--- src/rtl/uart_tx_fifo_if.sv ---
// CPU-side bundle of the UART transmitter: write byte and strobe in; serial line and status out.
// The master drives the write side; the slave (the transmitter) drives line and status.
interface uart_tx_fifo_if #(
  parameter int FIFO_DEPTH = 4
);
  localparam int CW = $clog2(FIFO_DEPTH + 1);

  logic [7:0]    data;
  logic          _uart_in;
  logic          _flag_do;
  logic          tx;
  logic          busy;
  logic          overflow;
  logic [CW-1:0] fifo_count;

  modport master (
    output data, _uart_in,
    input  _flag_do, tx, busy, overflow, fifo_count
  );

  modport slave (
    input  data, _uart_in,
    output _flag_do, tx, busy, overflow, fifo_count
  );
endinterface

--- src/rtl/uart_tx_fifo.sv ---
// 8N1 UART transmitter behind a small write FIFO; a byte written into an empty idle FIFO starts its
// frame one edge later. Writes to a full FIFO are dropped (sticky overflow) unless a pop frees a slot.
module uart_tx_fifo #(
  parameter int CLK_DIV    = 16,
  parameter int FIFO_DEPTH = 4
) (
  input logic           clk,
  input logic           mr,
  uart_tx_fifo_if.slave uart
);
  localparam int CW = $clog2(FIFO_DEPTH + 1);
  localparam int PW = $clog2(FIFO_DEPTH);
  localparam int DW = $clog2(CLK_DIV);
  localparam logic [CW-1:0] FULL     = CW'(FIFO_DEPTH);
  localparam logic [DW-1:0] DIV_LAST = DW'(CLK_DIV - 1);

  typedef enum logic [1:0] {IDLE, START, DATA, STOP} state_t;

  state_t        state_q, state_d;
  logic [DW-1:0] div_q, div_d;
  logic [2:0]    bit_q, bit_d;
  logic [7:0]    shift_q, shift_d;
  logic [7:0]    mem_q [FIFO_DEPTH];
  logic [PW-1:0] wr_ptr_q, rd_ptr_q;
  logic [CW-1:0] count_q, count_d;
  logic          overflow_q;
  logic          div_last, fifo_empty, wr_req, push, pop;

  assign div_last   = (div_q == DIV_LAST);
  assign fifo_empty = (count_q == '0);
  assign wr_req     = ~uart._uart_in;

  always_comb begin
    state_d = state_q;
    div_d   = div_last ? '0 : div_q + DW'(1);
    bit_d   = bit_q;
    shift_d = shift_q;
    pop     = 1'b0;
    case (state_q)
      IDLE: begin
        div_d = '0;
        if (!fifo_empty) begin
          pop     = 1'b1;
          shift_d = mem_q[rd_ptr_q];
          state_d = START;
        end
      end
      START: begin
        if (div_last) begin
          bit_d   = '0;
          state_d = DATA;
        end
      end
      DATA: begin
        if (div_last) begin
          shift_d = {1'b0, shift_q[7:1]};
          bit_d   = bit_q + 3'd1;
          if (bit_q == 3'd7) state_d = STOP;
        end
      end
      STOP: begin
        // Reloading straight from the FIFO keeps consecutive frames gap-free.
        if (div_last) begin
          if (!fifo_empty) begin
            pop     = 1'b1;
            shift_d = mem_q[rd_ptr_q];
            state_d = START;
          end else begin
            state_d = IDLE;
          end
        end
      end
      default: state_d = IDLE;
    endcase
  end

  // A pop on the same edge frees the slot, so a write into a full FIFO is still accepted.
  assign push = wr_req & ((count_q != FULL) | pop);

  always_comb begin
    count_d = count_q;
    if (push && !pop)      count_d = count_q + CW'(1);
    else if (pop && !push) count_d = count_q - CW'(1);
  end

  always_ff @(posedge clk or posedge mr) begin
    if (mr) begin
      state_q    <= IDLE;
      div_q      <= '0;
      bit_q      <= '0;
      shift_q    <= '0;
      wr_ptr_q   <= '0;
      rd_ptr_q   <= '0;
      count_q    <= '0;
      overflow_q <= 1'b0;
    end else begin
      state_q <= state_d;
      div_q   <= div_d;
      bit_q   <= bit_d;
      shift_q <= shift_d;
      count_q <= count_d;
      if (push) wr_ptr_q <= wr_ptr_q + PW'(1);
      if (pop)  rd_ptr_q <= rd_ptr_q + PW'(1);
      if (wr_req && !push) overflow_q <= 1'b1;
    end
  end

  always_ff @(posedge clk) begin
    if (push) mem_q[wr_ptr_q] <= uart.data;
  end

  assign uart.tx         = (state_q == START) ? 1'b0 :
                           (state_q == DATA)  ? shift_q[0] : 1'b1;
  assign uart.busy       = (state_q != IDLE) | ~fifo_empty;
  assign uart.overflow   = overflow_q;
  assign uart.fifo_count = count_q;
  assign uart._flag_do   = (count_q == FULL);
endmodule

--- src/flat_wrapper.sv ---
// flat-port wrapper written by rule: the top's interface ports become plain ports
module uart_tx_fifo_flat 
#(
  parameter int CLK_DIV    = 16,
  parameter int FIFO_DEPTH = 4
)
  (clk, mr, uart_data, uart__uart_in, uart__flag_do, uart_tx, uart_busy, uart_overflow, uart_fifo_count);
  uart_tx_fifo_if #(.FIFO_DEPTH(FIFO_DEPTH)) uart_i ();
  input logic clk;
  input logic mr;
  input wire logic [$bits(uart_i.data)-1:0] uart_data;
  input wire logic [$bits(uart_i._uart_in)-1:0] uart__uart_in;
  output wire logic [$bits(uart_i._flag_do)-1:0] uart__flag_do;
  output wire logic [$bits(uart_i.tx)-1:0] uart_tx;
  output wire logic [$bits(uart_i.busy)-1:0] uart_busy;
  output wire logic [$bits(uart_i.overflow)-1:0] uart_overflow;
  output wire logic [$bits(uart_i.fifo_count)-1:0] uart_fifo_count;
  assign uart_i.data = uart_data;
  assign uart_i._uart_in = uart__uart_in;
  assign uart__flag_do = uart_i._flag_do;
  assign uart_tx = uart_i.tx;
  assign uart_busy = uart_i.busy;
  assign uart_overflow = uart_i.overflow;
  assign uart_fifo_count = uart_i.fifo_count;
  uart_tx_fifo #(.CLK_DIV(CLK_DIV), .FIFO_DEPTH(FIFO_DEPTH)) u_core (.clk(clk), .mr(mr), .uart(uart_i));
endmodule
--- config.mk ---
export PLATFORM = ihp-sg13g2
export DESIGN_NAME = uart_tx_fifo_flat
export DESIGN_NICKNAME = d
export VERILOG_FILES = /design/src/rtl/uart_tx_fifo_if.sv /design/src/rtl/uart_tx_fifo.sv /design/src/flat_wrapper.sv
export SDC_FILE = /design/constraint.sdc
export NUM_CORES = 1
export LEC_CHECK = 0
export BUFFER_PORTS_ARGS = -buffer_cell sg13g2_buf_2
export CORE_ASPECT_RATIO = 1.75
export CORE_MARGIN = 17
export CORE_UTILIZATION = 64
export DETAILED_ROUTE_END_ITERATION = 8
export PLACE_DENSITY_LB_ADDON = 0.08
export SLEW_MARGIN = 20
export SYNTH_ARGS = -nofsm -noshare
export SYNTH_HDL_FRONTEND = slang
export SYNTH_SLANG_ARGS = --single-unit
--- constraint.sdc ---
create_clock -name clk -period 2.9 [get_ports clk]
set_input_delay 0.725 -clock clk [delete_from_list [all_inputs] [get_ports clk]]
set_output_delay 0.725 -clock clk [all_outputs]
set_load 0.02 [all_outputs]
== Yosys cells after proc, flatten, opt, wreduce, memory -nomap -nowiden ==
Memories as Yosys holds them, arrays and structs flattened.
Cells that the tools add are included.

* Register bits after elaboration: 25
* Memory bits (writable): 32
* Output and inout bits: 7
* Memories kept: 1

{| class="wikitable"
|+ Memories
! name !! words !! bits a word !! rd ports !! clocked after Yosys merged registers in !! write ports !! RTL line !! text
|-
| u_core.mem_q || 4 || 8 || 1 || 0 || 1 || uart_tx_fifo.sv:23 || <nowiki>logic [7:0] mem_q [FIFO_DEPTH];</nowiki>
|}

* $add $sub $neg: 6
* Equality and inequality tests: 12
* Muxes and demuxes: 25
* Bitwise logic cells: 5
* Reductions and logical operators: 14

{| class="wikitable"
|+ Operators with widths
! operator !! number
|-
| 2-to-1 mux 8 bit || 3
|-
| one-hot mux 8 bit (3 select lines) || 1
|-
| 2-to-1 mux 3 bit || 4
|-
| 2-to-1 mux 2 bit || 5
|-
| 2-to-1 mux 4 bit || 2
|-
| inequality test 2 x 1 -> 1 bit (second input constant) || 4
|-
| one-hot mux 2 bit (4 select lines) || 1
|-
| 2-to-1 mux 1 bit || 7
|-
| adder 3 x 1 -> 3 bit (second input constant) || 2
|-
| == test 3 bit (second input constant) || 2
|-
| one-hot mux 3 bit (2 select lines) || 1
|-
| AND reduction 3 bit || 2
|-
| nonzero test 2 bit || 3
|-
| AND reduction 5 bit || 1
|-
| adder 2 x 1 -> 2 bit (second input constant) || 2
|-
| adder 4 x 1 -> 4 bit (second input constant) || 1
|-
| == test 2 bit (second input constant) || 2
|-
| == test 4 bit (second input constant) || 1
|-
| logical AND 1 bit || 3
|-
| logical NOT 3 bit || 1
|-
| inequality test 3 bit (second input constant) || 1
|-
| nonzero test 3 bit || 1
|-
| subtractor 3 x 1 -> 3 bit (second input constant) || 1
|-
| == test 2 x 1 -> 1 bit (second input constant) || 1
|-
| 7 further kinds || 10
|}

== Longest topological paths before layout ==
Gate-level depths: netlist (run 1).

* Depth in word-level cells: 10
* Mapped depth: 7
* Mapped depth without buffers: 5

== Worst setup path before layout (run 1) ==
OpenSTA, ideal clock, no wires.

* Path kind: in2reg
* Start point: input port uart__uart_in
* End point: memory u_core.mem_q[3][0]
* Arrival time: 1.415 ns
* Data required time: 2.778 ns
* Path slack: 1.363 ns
* Stages: 5
* Buffers on the path: 1
* Cell sequence: buf_2 -> inv_1 -> nand3_1 -> a21oi_2 -> mux2_1

* Longest elaborated chain between the ends: 4

{| class="wikitable"
|+ Ends and longest elaborated chain
! item !! RTL line !! text
|-
| from (decl) || flat_wrapper.sv:12 || <nowiki>input wire logic [$bits(uart_i._uart_in)-1:0] uart__uart_in;</nowiki>
|-
| inverter 1 bit || uart_tx_fifo.sv:31 || <nowiki>assign wr_req = ~uart._uart_in;</nowiki>
|-
| AND 1 bit || uart_tx_fifo.sv:78 || <nowiki>assign push = wr_req & ((count_q != FULL) | pop);</nowiki>
|-
| 2-to-1 mux 1 bit || uart_tx_fifo.sv:109 || <nowiki>if (push) mem_q[wr_ptr_q] <= uart.data;</nowiki>
|-
| 2-to-1 mux 1 bit (not written as such) || uart_tx_fifo.sv:109 ||
|-
| to (decl) || uart_tx_fifo.sv:23 ||
|}

No other way between the ends.

== Worst setup path after layout (run 1) ==
* Start point: register u_core.count_q[2] (netlist: u_core.uart.fifo_count[2])
* End point: output port uart__flag_do

* Longest elaborated chain between the ends: 1

{| class="wikitable"
|+ Ends and longest elaborated chain
! item !! RTL line !! text
|-
| from (decl) || uart_tx_fifo.sv:25 || <nowiki>logic [CW-1:0] count_q, count_d;</nowiki>
|-
| from (signal assigned) || uart_tx_fifo.sv:101 || <nowiki>count_q <= count_d;</nowiki>
|-
| == test 3 bit || uart_tx_fifo.sv:117 || <nowiki>assign uart._flag_do = (count_q == FULL);</nowiki>
|-
| to (decl) || flat_wrapper.sv:13 || <nowiki>output wire logic [$bits(uart_i._flag_do)-1:0] uart__flag_do;</nowiki>
|}

No other way between the ends.

==> results of run 1 <==
-- cells in the final DEF, fill, tap and decap left out, types with 9 or more instances in the layout --
| master | instances |
|---|---|
| buf_8 | 16 |
| o21ai_1 | 9 |
| dfrbpq_1 | 57 |
| mux2_1 | 50 |
| buf_1 | 11 |
| tiehi | 32 |
| inv_1 | 12 |
| buf_2 | 17 |
| nor2_1 | 10 |
-- area by class of cell --
cell class              count  area, sq um  area share, %
inverters                   7         41.7          0.722
tie cells                  32          232           4.02
clock inverters             7         38.1          0.659
flip-flops and latches     57         2790           48.3
repair buffers             28          234           4.05
clock buffers              17          392           6.78
multi-input cells         141         2050           35.5
-- flip-flops by register name, indices dropped and copies added (netlist names) --
register and count:
u_core.div_q 4, u_core.state_q 2, u_core.wr_ptr_q 2, u_core.bit_q 3
u_core.uart.fifo_count 3, u_core.mem_q 32, u_core.uart.overflow 1, u_core.shift_q 8
u_core.rd_ptr_q 2
-- synthesized netlist by cell type --
master	count	area (sq um)
or2_1	1	9.07
and4_1	2	29.0
and2_1	2	18.1
buf_4	5	72.6
a221oi_1	1	14.5
inv_2	2	14.5
a21oi_2	3	43.5
nor3_1	6	54.4
nand2_1	8	58.1
nand4_1	1	10.9
inv_1	5	27.2
xor2_1	4	58.1
buf_1	2	14.5
or3_2	1	14.5
buf_2	4	36.3
xnor2_1	6	87.1
tiehi	1	7.26
dfrbpq_1	57	2790
nand3_1	3	27.2
nor2_1	10	72.6
nand2b_1	3	27.2
a22oi_1	6	65.1
nand3b_1	1	12.7
a21oi_1	8	72.6
a21o_1	1	12.7
o21ai_1	9	81.6
nor2b_1	4	36.3
mux4_1	8	305
nor4_1	2	21.8
mux2_1	50	907
nor2_2	1	10.9
-- path summary, 6_finish.rpt --
kind / cells past startpoint / end / slack (ns)
setup / recovery: 4 / uart__flag_do / 1.05
hold / removal: 1 / u_core.uart.overflow / 0.31
setup reg to reg: 4 / u_core.mem_q[0][0] / 1.34
hold reg to reg: 1 / u_core.uart.overflow / 0.31
max in group asynchronous: 4 / u_core.shift_q[1] / 1.71
min in group asynchronous: 2 / u_core.div_q[3] / 0.64
-- cells by family (layout without fill, tap and decap cells) --
logic type	Yosys count	count (layout)	share of synthesized area, %
other	1	32	0.145
AOI/OAI and AO/OA	28	28	5.78
muxes	58	58	24.2
xor gates and xnor gates	10	10	2.89
buffers and inverters	18	59	3.29
and+or+nand+nor	45	45	8.03
DFF	57	57	55.7
-- worst reg2reg max path: cells and delay by family (launching register included) --
kind	cells	stage delay (ns)
AOI/OAI and AO/OA	1	0.59
DFF	1	0.24
muxes	1	0.28
and+or+nand+nor	2	0.33
-- routing by layer --
layer | vias up | routed length [um] | track usage [%]
Metal1 | 942 | - | -
Metal2 | 764 | 4520 | 23.3
Metal3 | 41 | 2560 | 9.43
Metal4 | 0 | 219 | 0
Metal5 | - | 0 | 0
-- per-stage QoR --
step,total power [mW],worst slack (ns),std cells
finish,3.30,1.05,289
CTS,3.32,1.04,289
detailed placement,2.66,1.27,265
global placement,2.63,1.29,265
floorplan,2.47,1.36,248
global route,3.47,0.954,289
-- power breakdown --
| group | switching (mW) | total (mW) | internal, mW |
|---|---|---|---|
| Sequential | 0.187 | 1.77 | 1.59 |
| Clock | 0.227 | 0.649 | 0.422 |
| Combinational | 0.346 | 0.879 | 0.533 |
| Total | 0.760 | 3.30 | 2.54 |
==> results.yml, run 1 <==
route:
  final_antenna_net_count: 0
  first_pass_iters: 4
  routed-via-count: 1747
  avgRoutedWirePerCell_um: 25.3
  wirelength_um: 7300
  drc: 0
  vias_per_cell: 6.04
  drtIter0Drc: 119
run:
  max_cap_violations: 0
placement:
  dpl_cell_area_sq_um: 5350
  gp_congestion: 0.460
  dp_hpwl_um: 5410
  portBuffers: 17
power_and_ir_drop:
  irDropWorstVdd_mv: 7.50
  power_density_nw_per_um2: 571
  leakagePower_nw: 147
clock_network:
  cts-root-buf: "buf_4"
  clockBufferDepth: 2
  postCtsSetupBuffers: 0
  clock_sinks: 57
  post_cts_resized: 0
  clock_latency_ns: 0.33
  clk_pin_slew_worst_paths_ns: 0.03
  cts_hold_buf: 0
  cts_tree: "done"
  htree_levels: 4
  cts_made_buffers: 17
timing:
  worstMarginPinSlew_ns: 0.683
  whs_ns: 0.309
  slew_viol_final: 0
  fin_tns_setup_ns: 0
  grt_setup_unrepaired: "false"
  drv_fanout: 1
  max_slew_margin_pct: 72.8
  hold_violations: 0
  fmax_ghz: 0.540
  setup_violations: 0
  fin_crit_sh_pct: 63.8
  skew_ns: 0.00393
  period_needed_ns: 1.85
floorplanning:
  tapCellCount: 0
  dieHeight_um: 151
  die_area_sq_um: 15200
  io_pins: 18
  start_util_pct: 66.8
  die_w_um: 101
  design.core.area_sq_um: 7510
  num_rows: 30
worst_setup_path:
  arrival_ns: 1.13
  cp_slowest_stage_delay_ns: 0.24
  critPathTopFamily: "simple AND/OR/NAND/NOR gates"
  end_kind: "primary output"
  cp_max_fo: 7
  critPathBufInv: 2
  cp-startpoint: "u_core.uart.fifo_count[2]"
  worstSetupStartpointType: "register"
  critPathSlowestCell: "dfrbpq_1"
  crit_path_cell_trace: "nor2b_1 -> nand2b_1 -> inv_2 -> buf_2"
  r2r-start: "u_core.uart.fifo_count[2]"
  path_class: "register to primary output"
  worstPathRequired_ns: 2.17
finish:
  fin_util_pct: 77.0
  syn_to_final_growth_pct: 15.3
  final_cell_area_sq_um: 5780
  drive_gt1_share_pct: 14.2
  diodes: 0
  nets: 295
  nFillCells: 314
worst_hold_path:
  hold_start: "u_core.uart.overflow"
  min_path_type: "register to register"
synth:
  synthCells: 217
  yosys_register_bits: 57
  ys_types: 31
  netlist_area_sq_um: 5020
  postSynthAreaPerCell_sq_um: 23.1
  yosys_warnings: 1
  seq_area_frac_synth_pct: 55.7
status:
  status: "complete, but fails checks"
  violations: "fanout limit"
grt:
  grt_overflow: 0
  grt_pass1_wl_um: 12000
  antenna_found_initial: 0
  grt_usage_pct: 7.58
  first_global_vias: 1803
  grt_max_degree: 17
Power figures use the tool's default switching activity.
==> run 2, diff against run 1 <==
--- a/config.mk
+++ b/config.mk
@@ -8,7 +8,7 @@
 export BUFFER_PORTS_ARGS = -buffer_cell sg13g2_buf_2
 export CORE_ASPECT_RATIO = 1.75
 export CORE_MARGIN = 17
-export CORE_UTILIZATION = 64
+export CORE_UTILIZATION = 59
 export DETAILED_ROUTE_END_ITERATION = 8
 export PLACE_DENSITY_LB_ADDON = 0.08
 export SLEW_MARGIN = 20
==> constraint.sdc (replaced) <==
create_clock -name clk -period 1.8 [get_ports clk]
set_input_delay 0.45 -clock clk [delete_from_list [all_inputs] [get_ports clk]]
set_output_delay 0.45 -clock clk [all_outputs]
set_load 0.02 [all_outputs]
==> run 2 against run 1 <==
  * The run still ends with fanout limit unresolved
  * Utilization shrank 5.3 points
  * Clock skew grew 0.0012 ns
  * Flip-flop and latch count is the same
  * First-iteration DRC count shrank 10%
  * Clock power grew 60%
==> results.yml, run 2 (synthesis gave the netlist of run 1 again) <==
finish:
  diodes: 0
  reg_top3: "u_core.mem_q x32, u_core.shift_q x8, u_core.div_q x4"
  multi_input_area_sq_um: 2050
  syn_to_final_growth_pct: 15.7
  regMostFlops: "u_core.mem_q"
  nFillCells: 349
  final_cell_mix: "dfrbpq_1, mux2_1, tiehi"
  ff_latch_area_sq_um: 2790
  nets: 298
  final_cell_area_sq_um: 5800
  layout_commonest_cell: "dfrbpq_1"
  largest_register_ffs: 32
  drive_gt1_share_pct: 14.0
clock_network:
  clock_sinks: 57
  htree_levels: 4
  cts-root-buf: "buf_4"
  clk_pin_slew_worst_paths_ns: 0.03
  clockBufferDepth: 2
  cts_hold_buf: 0
  cts_tree: "done"
  clock_latency_ns: 0.33
  postCtsSetupBuffers: 0
  post_cts_resized: 0
  cts_made_buffers: 17
run:
  max_cap_violations: 0
status:
  status: "complete, but fails checks"
  violations: "fanout limit"
timing:
  setup_violations: 0
  grt_setup_unrepaired: "false"
  hold_violations: 0
  fmax_ghz: 0.637
  fin_crit_sh_pct: 87.2
  max_slew_margin_pct: 72.6
  period_needed_ns: 1.57
  drv_fanout: 1
  slew_viol_final: 0
  worstMarginPinSlew_ns: 0.687
  fin_tns_setup_ns: 0
  skew_ns: 0.00514
  whs_ns: 0.310
placement:
  dp_hpwl_um: 5110
  gp_congestion: 0.470
  portBuffers: 17
  dpl_cell_area_sq_um: 5370
route:
  final_antenna_net_count: 0
  vias_per_cell: 5.98
  wirelength_um: 7040
  avgRoutedWirePerCell_um: 24.1
  routed-via-count: 1746
  first_pass_iters: 4
  drc: 0
  drtIter0Drc: 107
worst_setup_path:
  crit_path_cell_trace: "nor2b_1 -> nand2b_1 -> inv_2 -> buf_2"
  path_class: "register to primary output"
  worstSetupStartpointType: "register"
  end_kind: "primary output"
  cp_max_fo: 7
  worstPathRequired_ns: 1.35
  cp_slowest_stage_delay_ns: 0.24
  critPathSlowestCell: "dfrbpq_1"
  arrival_ns: 1.12
floorplanning:
  design.core.area_sq_um: 8100
  start_util_pct: 61.9
  tapCellCount: 0
  die_area_sq_um: 16200
  dieHeight_um: 156
  num_rows: 31
  die_w_um: 104
  io_pins: 18
power_and_ir_drop:
  seq_power_share_pct: 53.9
  power_switching_share_pct: 22.6
  p_comb_share_pct: 26.4
  irDropWorstVdd_mv: 8.14
  power_density_nw_per_um2: 913
  p_sw_mw: 1.20
  clkPwrFrac_pct: 19.7
  p_int_mw: 4.10
  leakagePower_nw: 183
grt:
  grt_usage_pct: 6.79
  grt_pass1_wl_um: 11400
  antenna_found_initial: 0
  grt_max_degree: 17
  grt_overflow: 0
  first_global_vias: 1798
worst_hold_path:
  min_path_type: "register to register"
==> run 2: worst paths after layout <==
check	from	to	slack, ns	cells past startpoint
setup / recovery	u_core.uart.fifo_count[2]	uart__flag_do	0.23	4
hold / removal	u_core.uart.overflow	u_core.uart.overflow	0.31	1
setup reg to reg	u_core.uart.fifo_count[2]	u_core.mem_q[2][6]	0.26	4
hold reg to reg	u_core.uart.overflow	u_core.uart.overflow	0.31	1
max in group asynchronous	mr	u_core.rd_ptr_q[0]	1.00	4
min in group asynchronous	mr	u_core.div_q[3]	0.37	2
==> run 2: critical path: cells and delay by family (launching register included) <==
family                 cells  cell delay (ns)
and+or+nand+nor            2             0.32
DFF                        1             0.24
buffers and inverters      2             0.23
==> run 2: layer usage <==
metal   GRT usage (%)  wire [um]
Metal5              0          0
Metal2           19.6       4150
Metal4         0.0607        216
Metal3           8.97       2670
==> run 2: stage by stage <==
stage               instances  setup WS, ns  power (mW)  utilization (%)
floorplan                 248         0.538        3.98                -
global placement          268         0.277        4.24             66.3
detailed placement        268         0.250        4.28             66.3
CTS                       292         0.239        5.33             71.6
global route              292         0.117        5.58             71.6
finish                    292         0.231        5.30             71.6
==> run 2: power by group through the flow <==
stage	clock network, mW	registers, mW	logic, mW
after floorplan	0	2.76	1.22
after global placement	0	2.87	1.37
after detailed placement	0	2.88	1.40
after CTS	1.06	2.86	1.41
after global routing	1.12	2.91	1.55
final	1.04	2.86	1.40
==> run 2: area by class of cell <==
cell class	instances	area share, %
clock buffer	17	6.75
tie	32	4.00
inverter	7	0.719
sequential	57	48.1
multi-input combinational	141	35.3
clock inverter	7	0.657
timing repair buffer	31	4.41
==> run 3, diff against run 2 <==
--- a/config.mk
+++ b/config.mk
@@ -8,7 +8,7 @@
 export BUFFER_PORTS_ARGS = -buffer_cell sg13g2_buf_2
 export CORE_ASPECT_RATIO = 1.75
 export CORE_MARGIN = 17
-export CORE_UTILIZATION = 59
+export CORE_UTILIZATION = 54
 export DETAILED_ROUTE_END_ITERATION = 8
 export PLACE_DENSITY_LB_ADDON = 0.08
 export SLEW_MARGIN = 20
==> constraint.sdc (replaced) <==
create_clock -name clk -period 1.26 [get_ports clk]
set_input_delay 0.315 -clock clk [delete_from_list [all_inputs] [get_ports clk]]
set_output_delay 0.315 -clock clk [all_outputs]
set_load 0.02 [all_outputs]
==> run 3 against run 2 <==
  * The flow still finishes with violations (fanout limit)
  * Die area increased by 6.7%
  * Register-to-register slack got worse by 0.17 ns
  * Design area increased by 4.7%
  * Clock skew about the same
  * Sequential power increased by 41%
  * Flip-flop and latch count unchanged
  * Via count increased by 4.8%
  * Worst hold slack got worse by 0.11 ns
  * Global-route usage decreased by 0.21 points
  * Clock power increased by 43%
  * First-iteration DRC count decreased by 17%
  * Highest routed layer unchanged
==> results.yml, run 3 (synthesis gave the netlist of run 1 again) <==
timing:
  hold_violations: 0
  slew_viol_final: 0
  skew_ns: 0.00532
  worstMarginPinSlew_ns: 0.236
  fin_crit_sh_pct: 97.9
  max_slew_margin_pct: 90.6
  grt_setup_unrepaired: "true"
  period_needed_ns: 1.23
  final_critical_path_setup_slack_ns: 0.0261
  fmax_ghz: 0.810
  drv_fanout: 1
  setup_violations: 0
power_and_ir_drop:
  irDropWorstVdd_mv: 15.2
  power_density_nw_per_um2: 1280
  leakagePower_nw: 228
route:
  avgRoutedWirePerCell_um: 23.3
  routed-via-count: 1830
  drtIter0Drc: 89
  wirelength_um: 7230
  vias_per_cell: 5.90
  drc: 0
  final_antenna_net_count: 0
  first_pass_iters: 4
worst_hold_path:
  min_to: "u_core.mem_q[0][7]"
  whs_path_depth: 2
  hold_start: "uart_data[7]"
  min_path_type: "input port to register"
grt:
  grt_pass1_wl_um: 12000
  grt_usage_pct: 6.58
  grt_overflow: 0
  first_global_vias: 1945
  grt_max_degree: 17
  antenna_found_initial: 0
worst_setup_path:
  crit_path_cell_trace: "nor2_2 -> buf_2 -> nand2_1 -> buf_2"
  critPathSlowestCell: "dfrbpq_2"
  cp_max_fo: 8
  r2r-start: "u_core.uart.fifo_count[2]"
  worstPathRequired_ns: 0.94
  critPathTopFamily: "buffers and inverters"
  path_class: "register to primary output"
  arrival_ns: 0.92
  end_kind: "primary output"
  reg2reg_slack_ns: 0.09
  path_common_cell: "buf_2"
  worstSetupStartpointType: "register"
  cp_slowest_stage_delay_ns: 0.22
  critPathBufInv: 2
  r2r_end: "u_core.mem_q[0][2]"
  reg2reg_depth: 7
finish:
  fin_cells: 310
  diodes: 0
  syn_to_final_growth_pct: 21.1
  final_cell_mix: "dfrbpq_1, mux2_1, tiehi"
  largest_register_ffs: 32
  nFillCells: 424
  nets: 316
  reg_top3: "u_core.mem_q x32, u_core.shift_q x8, u_core.div_q x4"
  final_cell_area_sq_um: 6070
  layout_commonest_cell: "dfrbpq_1"
  drive_gt1_share_pct: 19.0
  fin_util_pct: 67.2
  regMostFlops: "u_core.mem_q"
placement:
  dp_hpwl_um: 5370
  dpl_cell_area_sq_um: 5490
  portBuffers: 17
  placed_cells: 277
  gp_congestion: 0.458
  pre_cts_slack_ns: 0.0839
floorplanning:
  start_util_pct: 55.5
  design.core.area_sq_um: 9040
  tapCellCount: 0
  die_area_sq_um: 17300
  io_pins: 18
  dieHeight_um: 161
  die_w_um: 107
  num_rows: 33
clock_network:
  cts_made_buffers: 17
  clk_pin_slew_worst_paths_ns: 0.03
  cts_hold_buf: 0
  cts-root-buf: "buf_4"
  clock_latency_ns: 0.33
  clockBufferDepth: 2
  cts_tree: "done"
  htree_levels: 4
  clock_sinks: 57
run:
  max_cap_violations: 0
status:
  violations: "fanout limit"
  status: "complete, but fails checks"
==> run 3: changes by cell type in the layout (fill, tap and decap cells not counted), sizes merged <==
cell / delta
buf: +18
==> run 3: worst register-to-register path, delay by kind of cell (launching register included) <==
kind / cells / stage delay, ns
multiplexers: 1 / 0.17
buffers and inverters: 3 / 0.34
flip-flops: 1 / 0.21
AO/OA/AOI/OAI: 1 / 0.12
AND/OR/NAND/NOR: 2 / 0.21
==> run 3: layout make-up <==
cell class | count | area, sq um | area share [%]
tie | 32 | 232 | 3.82
multi-input combinational | 141 | 2070 | 34.0
timing repair buffer | 49 | 497 | 8.19
clock buffer | 17 | 392 | 6.45
clock inverter | 7 | 38.1 | 0.627
sequential | 57 | 2800 | 46.1
inverter | 7 | 49.0 | 0.807
==> run 3: routing by layer <==
metal / up-vias / wire [um] / track usage (%)
Metal3: 23 / 2960 / 9.90
Metal1: 993 / - / -
Metal5: - / 0 / 0
Metal2: 814 / 4180 / 17.1
Metal4: 0 / 90 / 0
==> run 3: power breakdown <==
part | switching (mW) | internal [mW] | total (mW)
combinational | 0.874 | 1.40 | 2.28
clock | 0.523 | 0.971 | 1.49
sequential | 0.366 | 3.66 | 4.03
==> run 3: what timing repair did <==
item	4_1_cts	5_1_grt
pin swaps	0	3
setup buffers	3	7
resized for setup	12	5
setup endpoints to repair	3	19
==> run 3: through the flow <==
stage / setup TNS (ns) / total power, mW / hold WS [ns]
finish: 0 / 7.80 / 0.197
global route: -0.0781 / 8.20 / 0.162
CTS: -0.0312 / 7.80 / 0.182
detailed placement: 0 / 6.21 / 0.277
global placement: 0 / 6.18 / 0.269
floorplan: 0 / 5.68 / 0.289
==> run 3: how the worst max path moves through the flow <==
stage / start / endpoint / cells after the start
floorplan: uart__uart_in / u_core.mem_q[3][0] / 5
global placement: u_core.state_q[1] / u_core.mem_q[0][3] / 5
detailed placement: u_core.uart.fifo_count[2] / u_core.mem_q[0][2] / 5
CTS: u_core.uart.fifo_count[2] / uart__flag_do / 4
global route: u_core.uart.fifo_count[2] / uart_busy / 4
finish: u_core.state_q[1] / uart_busy / 4
